## src/rtl/mips_pkg.sv

```systemverilog
// Shared MIPS decode definitions: opcodes, ALU operation codes, control bundle
// and immediate extension helper.
package mips_pkg;

  localparam int unsigned INSTR_W  = 32;
  localparam int unsigned OPCODE_W = 6;
  localparam int unsigned ALU_OP_W = 4;

  localparam logic [OPCODE_W-1:0] OP_RTYPE = 6'h00;
  localparam logic [OPCODE_W-1:0] OP_J     = 6'h02;
  localparam logic [OPCODE_W-1:0] OP_BEQ   = 6'h04;
  localparam logic [OPCODE_W-1:0] OP_ADDI  = 6'h08;
  localparam logic [OPCODE_W-1:0] OP_SLTI  = 6'h0A;
  localparam logic [OPCODE_W-1:0] OP_ANDI  = 6'h0C;
  localparam logic [OPCODE_W-1:0] OP_ORI   = 6'h0D;
  localparam logic [OPCODE_W-1:0] OP_LUI   = 6'h0F;
  localparam logic [OPCODE_W-1:0] OP_LW    = 6'h23;
  localparam logic [OPCODE_W-1:0] OP_SW    = 6'h2B;

  typedef enum logic [ALU_OP_W-1:0] {
    ALU_ADD   = 4'd0,
    ALU_SUB   = 4'd1,
    ALU_AND   = 4'd2,
    ALU_OR    = 4'd3,
    ALU_SLT   = 4'd4,
    ALU_LUI   = 4'd5,
    ALU_FUNCT = 4'd6
  } alu_op_t;

  typedef enum logic [1:0] {
    IMM_SIGN  = 2'd0,
    IMM_ZERO  = 2'd1,
    IMM_UPPER = 2'd2,
    IMM_JUMP  = 2'd3
  } imm_sel_t;

  typedef struct packed {
    logic    reg_write;
    logic    mem_read;
    logic    mem_write;
    logic    mem_to_reg;
    logic    alu_src;
    logic    branch;
    logic    jump;
    logic    illegal;
    alu_op_t alu_op;
  } ctrl_t;

  // Builds the 32-bit immediate from the low 26 instruction bits.
  function automatic logic [INSTR_W-1:0] extend_imm(input imm_sel_t sel,
                                                    input logic [25:0] field);
    logic [INSTR_W-1:0] imm;
    case (sel)
      IMM_ZERO:  imm = {16'h0000, field[15:0]};
      IMM_UPPER: imm = {field[15:0], 16'h0000};
      IMM_JUMP:  imm = {6'b000000, field};
      default:   imm = {{16{field[15]}}, field[15:0]};
    endcase
    return imm;
  endfunction

endpackage

```

## src/rtl/id_decoder.sv

```systemverilog
// Combinational opcode decode: control bundle, destination select, rt-usage
// flag for hazard detection, and extended immediate.
module id_decoder
  import mips_pkg::*;
(
  input  logic [INSTR_W-1:0] i_instr,
  output ctrl_t              o_ctrl_c,
  output logic               o_dest_rd_c,
  output logic               o_reads_rt_c,
  output logic [INSTR_W-1:0] o_imm_c
);

  logic [OPCODE_W-1:0] w_opcode;
  imm_sel_t            w_imm_sel;

  assign w_opcode = i_instr[31:26];

  always_comb begin
    o_ctrl_c        = '0;
    o_ctrl_c.alu_op = ALU_ADD;
    o_dest_rd_c     = 1'b0;
    o_reads_rt_c    = 1'b0;
    w_imm_sel       = IMM_SIGN;
    case (w_opcode)
      OP_RTYPE: begin
        o_ctrl_c.reg_write = 1'b1;
        o_ctrl_c.alu_op    = ALU_FUNCT;
        o_dest_rd_c        = 1'b1;
        o_reads_rt_c       = 1'b1;
      end
      OP_LW: begin
        o_ctrl_c.mem_read   = 1'b1;
        o_ctrl_c.mem_to_reg = 1'b1;
        o_ctrl_c.alu_src    = 1'b1;
        o_ctrl_c.reg_write  = 1'b1;
      end
      OP_SW: begin
        o_ctrl_c.mem_write = 1'b1;
        o_ctrl_c.alu_src   = 1'b1;
        o_reads_rt_c       = 1'b1;
      end
      OP_BEQ: begin
        o_ctrl_c.branch = 1'b1;
        o_ctrl_c.alu_op = ALU_SUB;
        o_reads_rt_c    = 1'b1;
      end
      OP_J: begin
        o_ctrl_c.jump = 1'b1;
        w_imm_sel     = IMM_JUMP;
      end
      OP_ADDI: begin
        o_ctrl_c.alu_src   = 1'b1;
        o_ctrl_c.reg_write = 1'b1;
      end
      OP_SLTI: begin
        o_ctrl_c.alu_src   = 1'b1;
        o_ctrl_c.reg_write = 1'b1;
        o_ctrl_c.alu_op    = ALU_SLT;
      end
      OP_ANDI: begin
        o_ctrl_c.alu_src   = 1'b1;
        o_ctrl_c.reg_write = 1'b1;
        o_ctrl_c.alu_op    = ALU_AND;
        w_imm_sel          = IMM_ZERO;
      end
      OP_ORI: begin
        o_ctrl_c.alu_src   = 1'b1;
        o_ctrl_c.reg_write = 1'b1;
        o_ctrl_c.alu_op    = ALU_OR;
        w_imm_sel          = IMM_ZERO;
      end
      OP_LUI: begin
        o_ctrl_c.alu_src   = 1'b1;
        o_ctrl_c.reg_write = 1'b1;
        o_ctrl_c.alu_op    = ALU_LUI;
        w_imm_sel          = IMM_UPPER;
      end
      default: o_ctrl_c.illegal = 1'b1;
    endcase
  end

  assign o_imm_c = extend_imm(w_imm_sel, i_instr[25:0]);

endmodule

```

## src/rtl/id_ex_stage.sv

```systemverilog
// MIPS decode stage and ID/EX pipeline register: operand fetch with
// write-back bypass, forced-zero $zero, decode and load-use stall.
module id_ex_stage
  import mips_pkg::*;
#(
  parameter int unsigned XLEN      = 32,
  parameter int unsigned NREG_BITS = 5
) (
  input  logic                 clk,
  input  logic                 rst,
  input  logic                 id_valid,
  input  logic [INSTR_W-1:0]   id_instr,
  input  logic [XLEN-1:0]      id_pc_plus4,
  input  logic                 flush,
  output logic [NREG_BITS-1:0] rf_read_register1,
  output logic [NREG_BITS-1:0] rf_read_register2,
  input  logic [XLEN-1:0]      rf_read_data1,
  input  logic [XLEN-1:0]      rf_read_data2,
  input  logic                 wb_write_enable,
  input  logic [NREG_BITS-1:0] wb_write_register,
  input  logic [XLEN-1:0]      wb_in_data,
  output logic                 stall,
  output logic                 ex_valid,
  output logic [XLEN-1:0]      ex_pc_plus4,
  output logic [XLEN-1:0]      ex_rs_data,
  output logic [XLEN-1:0]      ex_rt_data,
  output logic [XLEN-1:0]      ex_imm,
  output logic [NREG_BITS-1:0] ex_rs,
  output logic [NREG_BITS-1:0] ex_rt,
  output logic [NREG_BITS-1:0] ex_dest,
  output logic [4:0]           ex_shamt,
  output logic [5:0]           ex_funct,
  output logic [ALU_OP_W-1:0]  ex_alu_op,
  output logic                 ex_reg_write,
  output logic                 ex_mem_read,
  output logic                 ex_mem_write,
  output logic                 ex_mem_to_reg,
  output logic                 ex_alu_src,
  output logic                 ex_branch,
  output logic                 ex_jump,
  output logic                 ex_illegal
);

  logic [NREG_BITS-1:0] w_rs_idx;
  logic [NREG_BITS-1:0] w_rt_idx;
  logic [NREG_BITS-1:0] w_rd_idx;
  logic [XLEN-1:0]      w_rs_data;
  logic [XLEN-1:0]      w_rt_data;
  ctrl_t                w_ctrl;
  logic                 w_dest_rd;
  logic                 w_reads_rt;
  logic [INSTR_W-1:0]   w_imm;
  logic                 w_stall;
  logic                 w_bubble;

  ctrl_t                r_ctrl;
  logic                 r_valid;
  logic [XLEN-1:0]      r_pc_plus4;
  logic [XLEN-1:0]      r_rs_data;
  logic [XLEN-1:0]      r_rt_data;
  logic [XLEN-1:0]      r_imm;
  logic [NREG_BITS-1:0] r_rs;
  logic [NREG_BITS-1:0] r_rt;
  logic [NREG_BITS-1:0] r_dest;
  logic [4:0]           r_shamt;
  logic [5:0]           r_funct;

  assign w_rs_idx = NREG_BITS'(id_instr[25:21]);
  assign w_rt_idx = NREG_BITS'(id_instr[20:16]);
  assign w_rd_idx = NREG_BITS'(id_instr[15:11]);

  assign rf_read_register1 = w_rs_idx;
  assign rf_read_register2 = w_rt_idx;

  id_decoder u_decoder (
    .i_instr      (id_instr),
    .o_ctrl_c     (w_ctrl),
    .o_dest_rd_c  (w_dest_rd),
    .o_reads_rt_c (w_reads_rt),
    .o_imm_c      (w_imm)
  );

  // The register file returns the pre-write value during a WB cycle, so forward it here.
  assign w_rs_data = (w_rs_idx == '0) ? '0 :
                     (wb_write_enable && (wb_write_register == w_rs_idx)) ? wb_in_data :
                     rf_read_data1;
  assign w_rt_data = (w_rt_idx == '0) ? '0 :
                     (wb_write_enable && (wb_write_register == w_rt_idx)) ? wb_in_data :
                     rf_read_data2;

  assign w_stall = id_valid && !flush && r_valid && r_ctrl.mem_read && (r_rt != '0) &&
                   ((r_rt == w_rs_idx) || (w_reads_rt && (r_rt == w_rt_idx)));
  assign stall   = w_stall;

  assign w_bubble = flush || w_stall || !id_valid;

  // Bubbles clear valid and controls; data fields simply hold.
  always_ff @(posedge clk or posedge rst) begin
    if (rst) begin
      r_valid    <= 1'b0;
      r_ctrl     <= '0;
      r_pc_plus4 <= '0;
      r_rs_data  <= '0;
      r_rt_data  <= '0;
      r_imm      <= '0;
      r_rs       <= '0;
      r_rt       <= '0;
      r_dest     <= '0;
      r_shamt    <= '0;
      r_funct    <= '0;
    end else if (w_bubble) begin
      r_valid <= 1'b0;
      r_ctrl  <= '0;
    end else begin
      r_valid    <= 1'b1;
      r_ctrl     <= w_ctrl;
      r_pc_plus4 <= id_pc_plus4;
      r_rs_data  <= w_rs_data;
      r_rt_data  <= w_rt_data;
      r_imm      <= XLEN'(w_imm);
      r_rs       <= w_rs_idx;
      r_rt       <= w_rt_idx;
      r_dest     <= w_dest_rd ? w_rd_idx : w_rt_idx;
      r_shamt    <= id_instr[10:6];
      r_funct    <= id_instr[5:0];
    end
  end

  assign ex_valid      = r_valid;
  assign ex_pc_plus4   = r_pc_plus4;
  assign ex_rs_data    = r_rs_data;
  assign ex_rt_data    = r_rt_data;
  assign ex_imm        = r_imm;
  assign ex_rs         = r_rs;
  assign ex_rt         = r_rt;
  assign ex_dest       = r_dest;
  assign ex_shamt      = r_shamt;
  assign ex_funct      = r_funct;
  assign ex_alu_op     = r_ctrl.alu_op;
  assign ex_reg_write  = r_ctrl.reg_write;
  assign ex_mem_read   = r_ctrl.mem_read;
  assign ex_mem_write  = r_ctrl.mem_write;
  assign ex_mem_to_reg = r_ctrl.mem_to_reg;
  assign ex_alu_src    = r_ctrl.alu_src;
  assign ex_branch     = r_ctrl.branch;
  assign ex_jump       = r_ctrl.jump;
  assign ex_illegal    = r_ctrl.illegal;

endmodule

```

## config.mk

```make
export PLATFORM = asap7
export DESIGN_NAME = id_ex_stage
export DESIGN_NICKNAME = d
export VERILOG_FILES = /design/src/rtl/mips_pkg.sv /design/src/rtl/id_decoder.sv /design/src/rtl/id_ex_stage.sv
export SDC_FILE = /design/constraint.sdc
export NUM_CORES = 1
export LEC_CHECK = 0
export ABC_CLOCK_PERIOD_IN_PS = 510
export BUFFER_PORTS_ARGS = -buffer_cell BUFx2_ASAP7_75t_R
export CELL_PAD_IN_SITES_DETAIL_PLACEMENT = 0
export CELL_PAD_IN_SITES_GLOBAL_PLACEMENT = 1
export CORE_AREA = 1.2 1.2 20.6 20.8
export CORNER = TC
export CTS_CLUSTER_DIAMETER = 10
export DETAILED_ROUTE_END_ITERATION = 12
export DIE_AREA = 0 0 21.8 22
export PLACE_DENSITY_LB_ADDON = 0.3
export SKIP_CTS_REPAIR_TIMING = 1
export SLEW_MARGIN = 25
export SYNTH_ARGS = -nofsm -noshare
export SYNTH_HDL_FRONTEND = slang
export SYNTH_HIERARCHICAL = 1
export SYNTH_MINIMUM_KEEP_SIZE = 0
export SYNTH_SLANG_ARGS = --single-unit
```

## constraint.sdc

```tcl
# times in ps, capacitances in fF
create_clock -name clk -period 510 [get_ports clk]
set_clock_uncertainty 5 [all_clocks]
set_input_delay 76.5 -clock clk [delete_from_list [all_inputs] [get_ports clk]]
set_output_delay 76.5 -clock clk [all_outputs]
set_load 2 [all_outputs]
```

Word level (Yosys, flattened, before mapping)
Cells that the tools add are included.
- register bits: 167
- input port bits: 170
- output and inout bits: 178
- word-level logic and storage cells: 76
- eq/ne operators: 16
- mux-type cells: 19
- reduce and logical (&&, ||, !) cells: 22
- operators with widths (kind ; number):
    32-bit two-way mux ; 4
    32-bit one-hot mux with 3 select lines ; 1
    6-bit by 4-bit == test with 1-bit output, second input constant ; 5
    5-bit == test ; 4
    3-bit one-hot mux with 6 select lines ; 1
    7-bit OR reduction ; 2
    6-bit == test, second input constant ; 2
    12-bit two-way mux ; 1
    5-bit zero test ; 2
    1-bit two-way mux ; 10
    10-bit OR reduction ; 1
    1-bit logical AND ; 8
    6-bit by 2-bit == test with 1-bit output, second input constant ; 1
    6-bit by 3-bit == test with 1-bit output, second input constant ; 1
    6-bit zero test ; 1
    2-bit one-hot mux with 3 select lines ; 1
    5-bit two-way mux ; 1
    5-bit nonzero test ; 1
    2-bit == test, second input constant ; 2
    1-bit logical OR ; 3
    3-bit OR reduction ; 1
    2-bit by 1-bit == test with 1-bit output, second input constant ; 1
    1-bit zero test ; 2
    2-bit OR reduction ; 1

Depth between registers and ports, before layout
Gate-level depths: netlist of run 1.
- depth in word-level cells: 9
- depth in mapped cells: 13

Hierarchy
The synthesis of run 1 kept the hierarchy.
- modules (own cells, without submodules) (module ; times used ; cells an instance ; area each (µm²)):
    id_ex_stage ; 1 ; 902 ; 125.475
    id_decoder ; 1 ; 87 ; 8.296

Least setup slack after synthesis of run 1
Ideal clock, no wire load.
- path type: in2reg
- start point: in id_instr[26]
- end point: reg r_dest[1] (netlist: ex_dest[1])
- setup time: 23.9 ps
- data arrival time: 372.6 ps
- data required time: 481.1 ps
- setup slack: 108.4 ps
- stages: 13
- buffers on the path: 3
- cells stage by stage: BUFx2 -> NOR2x1 -> AND2x2 -> AO22x1 -> AND2x2 -> AND5x1 -> AO21x1 -> AO21x1 -> BUFx6f -> INVx5 -> BUFx6f -> OA211x2 -> AOI21x1
- longest elaborated chain between the ends: 8
- elaborated cells on any way between the ends: 12
- classes of those cells: eq/ne: 2; mux: 3; reduce/logical: 7
- ends and longest elaborated chain (element ; RTL line ; source):
    start, declared ; id_ex_stage.sv:12 ; input logic [INSTR_W-1:0] id_instr,
    6-bit == test (tied with other cells) ; id_decoder.sv:24 ; case (w_opcode)
    3-bit OR reduction (no source line) (*) ; n/a ;
    1-bit two-way mux (*) ; id_decoder.sv:24 ;
    via w_reads_rt ; id_ex_stage.sv:51 ; logic w_reads_rt;
    1-bit logical AND (*) ; id_ex_stage.sv:92 ; ((r_rt == w_rs_idx) || (w_reads_rt && (r_rt == w_rt_idx)));
    1-bit logical OR (*) ; id_ex_stage.sv:92 ;
    1-bit logical AND (*) ; id_ex_stage.sv:91 ; assign w_stall = id_valid && !flush && r_valid && r_ctrl.mem_read && (r_rt != '0) &&
    1-bit logical OR (*) (2 in a row) ; id_ex_stage.sv:95 ; assign w_bubble = flush || w_stall || !id_valid;
    end signal, assigned ; id_ex_stage.sv:123 ; r_dest <= w_dest_rd ? w_rd_idx : w_rt_idx;
    end, declared ; id_ex_stage.sv:64 ; logic [NREG_BITS-1:0] r_dest;
Mark *: on every way through the listed nets, which the timed path passes. The rest lies on a longest branch.
A chain may end at the register's enable or synchronous reset.

Final worst setup path of run 1
- start point: reg r_rt[2] (netlist: ex_rt[2])
- end point: reg r_pc_plus4[19] (netlist: ex_pc_plus4[19])
- longest elaborated chain between the ends: 6
- elaborated cells on any way between the ends: 9
- classes of those cells: eq/ne: 2; reduce/logical: 7
- ends and longest elaborated chain (element ; RTL line ; source):
    start, declared ; id_ex_stage.sv:63 ; logic [NREG_BITS-1:0] r_rt;
    start signal, assigned ; id_ex_stage.sv:122 ; r_rt <= w_rt_idx;
    5-bit == test ; id_ex_stage.sv:92 ;
    1-bit logical AND ; id_ex_stage.sv:92 ;
    1-bit logical OR ; id_ex_stage.sv:92 ;
    1-bit logical AND (*) ; id_ex_stage.sv:91 ;
    1-bit logical OR (*) (2 in a row) ; id_ex_stage.sv:95 ;
    end signal, assigned ; id_ex_stage.sv:117 ; r_pc_plus4 <= id_pc_plus4;
    end, declared ; id_ex_stage.sv:58 ; logic [XLEN-1:0] r_pc_plus4;
Mark *: on every way between the ends. The rest lies on a longest branch, timed or not.

==> impl_metrics.json, run 1 <==
{
  "grt_max_degree": 163,
  "boundaryPins": 348,
  "synthArstFlopShare": 1.00,
  "die_y_um": 22,
  "multi_input_area_um2": 55.9,
  "seq_area_um2": 63.3,
  "timing.hold.ws_ps": 5.10,
  "initialDrtViolationCount": 180,
  "clk-insertion-delay-late_ps": 89,
  "cts_tree": "built",
  "drtAntennaViolNets": 0,
  "cts.sinks": 167,
  "fin_crit_sh": 0.818,
  "syn_inst": 989,
  "layout_common_cells": "BUFx2 (347), INVx1 (179), DFFASRHQNx1 (167), TIEHIx1 (167), OA21x2 (159)",
  "cellLeakagePower_nw": 127,
  "ys.flop_type": "DFFASRHQNx1",
  "final_cells": 1618,
  "h-tree-depth": 4,
  "max_freq_mhz": 2400,
  "fin_tns_setup_ps": 0,
  "worstSetupEndpointType": "flop",
  "dp.cells": 1586,
  "wl_um": 3850,
  "die_area_um2": 480,
  "relSlewSlack": 0.274,
  "setup_viol": 0,
  "cp_top_family": "simple AND/OR/NAND/NOR gates",
  "drive_gt1_frac": 0.583,
  "root_buffer": "BUFx4",
  "worstSetupPathType": "flop to flop",
  "dpl_cell_area_um2": 166,
  "cap_viol_max_count": 0,
  "first_global_vias": 9646,
  "cp_slowest_stage_delay_ps": 81,
  "cp-start-kind": "flop",
  "power_density_nw_per_um2": 6010,
  "wl_m4_um": 479,
  "n_fill_cell": 2129,
  "worst_slew_pin_slew_ps": 232,
  "area_delta_synth_final_pct": 27.8,
  "dr_total_vias": 10500,
  "ys.warnings.count": 33,
  "status": "finished clean",
  "wl_per_cell_um": 2.38,
  "clk_pin_slew_worst_paths_ps": 19,
  "yosys.area.top_type": "DFFASRHQNx1",
  "cts_buffer_depth": 2,
  "peakVddDrop_mv": 2.49,
  "critPathSlowestCell": "DFFASRHQNx1",
  "track_usage": 0.0958,
  "required_ps": 573,
  "syn-cell-area_um2": 134,
  "grt_overflow": 0,
  "antennaDiodeCount": 0,
  "viasPerCell": 6.49,
  "synth-seq-cells": 167,
  "drv_slew": 0,
  "drc_errors": 0,
  "route.m3.wl_um": 1690,
  "path_max_fanout": 162,
  "rsz0062_at_grt": "false",
  "syn_avg_cell_area_um2": 0.135,
  "dieWidth_um": 21.8,
  "synth_top_cell_area_share": 0.473,
  "rows": 72,
  "final_area_um2": 171,
  "ys_seq_area_frac": 0.473,
  "place.gp.congestion": 0.574,
  "grt_pass1_wl_um": 5700,
  "synth.distinct_cells": 37,
  "cts-buffers-inserted": 17,
  "cp.arrival_ps": 480,
  "port_buffers": 347,
  "cp_num_buf_inv": 1,
  "r2r_setup_slack_ps": 93,
  "layout_min_cycle_time_ps": 417,
  "nets": 1631,
  "start_util": 0.356,
  "synth_area_leaders": "DFFASRHQNx1 (47%), OA21x2 (12%), AND2x2 (8.9%)",
  "post-dp-hpwl_um": 2800,
  "crit_chain": "XOR2x2 > AND5x1 > AO21x1 > AO21x2 > BUFx24 > OR2x2 > OA21x2",
  "hold_viol_final": 0,
  "firstDrtPassIters": 4,
  "m2Wirelength_um": 1420,
  "final_common_cell": "BUFx2",
  "hp-class": "input pin to async pin",
  "core_um2": 376
}
## worst paths after layout
path                                start               to  cells past startpoint
max in group asynchronous             rst  ex_pc_plus4[28]                      3
min                                   rst  ex_pc_plus4[10]                      2
min reg2reg                    ex_dest[1]       ex_dest[1]                      1
min in group clk           id_pc_plus4[1]   ex_pc_plus4[1]                      3
max reg2reg                      ex_rt[2]  ex_pc_plus4[19]                      7
max                              ex_rt[2]  ex_pc_plus4[19]                      7
## logic make-up after synthesis
group	share of synthesized area
AOI/OAI and AO/OA	0.222
xor gates and xnor gates	0.0217
and+or+nand+nor	0.175
buffers and inverters	0.108
DFF	0.473
other	0.000654
## stage by stage
step | setup slack (ps) | util | power (mW)
after detailed placement | 52.1 | 0.441 | 0.711
after CTS | 108 | 0.455 | 1.04
final | 92.7 | 0.455 | 1.03
after floorplan | 108 | - | 0.608
after global routing | 101 | 0.455 | 1.06
after global placement | 55.6 | 0.441 | 0.710
## report_power, final
| part | switching (mW) | leakage (nW) | internal [mW] | total, mW |
|---|---|---|---|---|
| Combinational | 0.151 | 90.6 | 0.157 | 0.308 |
| Sequential | 0.0167 | 29.7 | 0.377 | 0.393 |
| Clock | 0.162 | 6.95 | 0.165 | 0.327 |
| Total | 0.330 | 127 | 0.698 | 1.03 |
## worst register-to-register path, delay by kind of cell (launching register included)
kind | cells | stage delay, ps
xor+xnor | 1 | 43
flops | 1 | 81
buf+inv | 1 | 38
compound gates | 3 | 75
simple gates | 2 | 155
## area by class of cell
type,instances,share of cell area
multi-input combinational,566,0.327
inverter,182,0.0472
sequential,167,0.370
tie,168,0.0430
timing repair buffer,359,0.158
clock inverter,13,0.00810
clock buffer,19,0.0219
tap,144,0.0246
## cells in the mapped netlist (11+ instances only)
master,number
INVx1,180
OA211x2,33
AO21x1,47
AND2x2,136
NAND2x1,16
BUFx6f,11
OA21x2,159
AO21x2,31
OR2x2,80
XOR2x2,13
BUFx3,13
BUFx2,47
DFFASRHQNx1,167
## layer usage
metal | track usage | vias up
M1 | - | 3887
M7 | 0 | -
M5 | 0.0390 | 2
M6 | 0 | 0
M3 | 0.175 | 693
M2 | 0.212 | 5699
M4 | 0.0483 | 221
Note: power is estimated with default switching activity, not from simulation.
==> run 2, diff against run 1 <==
- ABC_AREA: not set -> 1
- ABC_CLOCK_PERIOD_IN_PS: 510 -> 390
- CORE_AREA: 1.2 1.2 20.6 20.8 -> 1.2 1.2 20.9 21.1
- DIE_AREA: 0 0 21.8 22 -> 0 0 22.1 22.3
- clock period: 510 -> 390 ps (I/O delays scaled with it)
==> run 2 against run 1 <==
Critical path depth down 1. Setup slack worse by 76 ps. Global-route usage up 0.72 points. Sequential power up 24%. Clock power up 39%. Final cell count up 26%. Register-to-register slack worse by 49 ps. Critical path type is now flop to primary output. Largest power group unchanged.
==> impl_metrics.json, run 2 <==
{
  "grt_pass1_wl_um": 6370,
  "dieWidth_um": 22.1,
  "firstDrtPassIters": 4,
  "first_global_vias": 11500,
  "start_util": 0.416,
  "yosys.area.top_type": "DFFASRHQNx1",
  "synth_most_common_cell": "OAI21x1",
  "wl_per_cell_um": 2.08,
  "clk-insertion-delay-late_ps": 88,
  "wl_um": 4250,
  "ys.warnings.count": 33,
  "peakVddDrop_mv": 2.84,
  "pre_cts_slack_ps": 16.6,
  "die_y_um": 22.3,
  "status": "finished clean",
  "syn_avg_cell_area_um2": 0.126,
  "die_area_um2": 493,
  "dr_total_vias": 12800,
  "synth_area_leaders": "DFFASRHQNx1 (39%), OAI21x1 (27%), INVx1 (9.0%)",
  "ys.flop_type": "DFFASRHQNx1",
  "cp_top_family": "flip-flops",
  "grt_max_degree": 69,
  "cp.arrival_ps": 310,
  "synth_top_cell_area_share": 0.392,
  "h-tree-depth": 4,
  "cellLeakagePower_nw": 148,
  "ys_seq_area_frac": 0.392,
  "root_buffer": "BUFx4",
  "final_cells": 2042,
  "timing.hold.ws_ps": 6.93,
  "layout_min_cycle_time_ps": 374,
  "boundaryPins": 348,
  "worst_slew_pin_slew_ps": 188,
  "crit_chain": "XOR2x2 > AND2x2 > NAND3x1 > AOI21x1 > BUFx6f > BUFx6f",
  "hp-class": "input pin to flop",
  "worstSetupEndpointType": "primary output",
  "final_common_cell": "BUFx2",
  "cts_tree": "built",
  "cp_num_buf_inv": 2,
  "critPathSlowestCell": "DFFASRHQNx1",
  "nets": 2053,
  "fin_crit_sh": 0.958,
  "syn_inst": 1276,
  "cap_viol_max_count": 0,
  "finish.utilization": 0.545,
  "cts.sinks": 167,
  "rows": 73,
  "synth.distinct_cells": 31,
  "place.gp.congestion": 0.561,
  "synthArstFlopShare": 1.00,
  "clk_pin_slew_worst_paths_ps": 17,
  "core_um2": 387,
  "max_freq_mhz": 2680,
  "drc_errors": 0,
  "cp_common_cell": "BUFx6f",
  "cp-start-kind": "flop",
  "viasPerCell": 6.27,
  "port_buffers": 347,
  "setup_viol": 0,
  "power_density_nw_per_um2": 6750,
  "syn-cell-area_um2": 161,
  "cts_buffer_depth": 2,
  "area_delta_synth_final_pct": 31.0,
  "antennaDiodeCount": 0,
  "worstSetupPathType": "flop to primary output",
  "drtAntennaViolNets": 0,
  "fin_tns_setup_ps": 0,
  "setup_ws_ps": 16.4,
  "required_ps": 327,
  "initialDrtViolationCount": 181,
  "dp.cells": 1893,
  "drive_gt1_frac": 0.357,
  "grt_overflow": 0,
  "synth-seq-cells": 167,
  "cp_slowest_stage_delay_ps": 77,
  "layout_common_cells": "BUFx2 (450), OAI21x1 (375), INVx1 (329)",
  "path_max_fanout": 10,
  "drv_slew": 0,
  "cts-buffers-inserted": 17,
  "relSlewSlack": 0.414,
  "hold_viol_final": 0,
  "post-dp-hpwl_um": 3320,
  "track_usage": 0.103,
  "synth.top_cells.by_count": "OAI21x1 (375), INVx1 (331), DFFASRHQNx1 (167)"
}
-- run 2: final timing paths --
| kind | from | to | slack (ps) | cells after the start |
|---|---|---|---|---|
| setup / recovery | ex_rt[0] | stall | 16 | 6 |
| hold / removal | rf_read_data2[2] | ex_rt_data[2] | 7 | 4 |
| setup reg to reg | ex_rt[3] | ex_imm[12] | 44 | 9 |
| hold reg to reg | ex_rs_data[31] | ex_rs_data[31] | 60 | 3 |
| max in group asynchronous | rst | ex_imm[14] | 232 | 5 |
| min in group asynchronous | rst | ex_pc_plus4[1] | 21 | 4 |
-- run 2: area by class of cell --
type / instances / area (um^2)
Clock inverter: 8 / 0.700
Clock buffer: 24 / 4.68
Timing Repair Buffer: 513 / 40.5
Tie cell: 168 / 7.35
Fill cell: 2199 / 176
Sequential cell: 167 / 63.3
Inverter: 339 / 15.0
Multi-Input combinational cell: 677 / 75.5
Tap cell: 146 / 4.26
-- run 2: power by group --
| part | internal, mW | switching [mW] | total, mW |
|---|---|---|---|
| registers | 0.467 | 0.0203 | 0.488 |
| clock network | 0.255 | 0.198 | 0.453 |
| logic | 0.195 | 0.290 | 0.485 |
| total | 0.918 | 0.508 | 1.43 |
-- run 2: stage by stage --
step / power, mW / instance area, um^2
after floorplan: 0.815 / 169
after global placement: 0.962 / 197
after detailed placement: 0.965 / 197
after CTS: 1.42 / 203
after global routing: 1.48 / 211
final: 1.43 / 211
-- run 2: cell families (layout without fill, tap and decap cells) --
logic type      after synthesis  after routing  synth area share
other cells                   2            168          0.000542
buf+inv                     430            884             0.139
simple gates                270            270             0.168
xor+xnor                     21             21            0.0213
flops                       167            167             0.392
compound gates              386            386             0.279
-- run 2: tightest hold or removal path, cell delays in order --
cell and delay [ps]:
BUFx2 15, AND2x2 19, OAI21x1 12, OAI21x1 10
-- run 2: layer usage --
metal | track usage | vias to the layer above | wire [um]
M1 | - | 4882 | -
M2 | 0.230 | 6965 | 1580
M3 | 0.199 | 761 | 2020
M4 | 0.0444 | 189 | 479
M5 | 0.0321 | 0 | 180
M6 | 0 | 0 | 0
M7 | 0 | - | 0
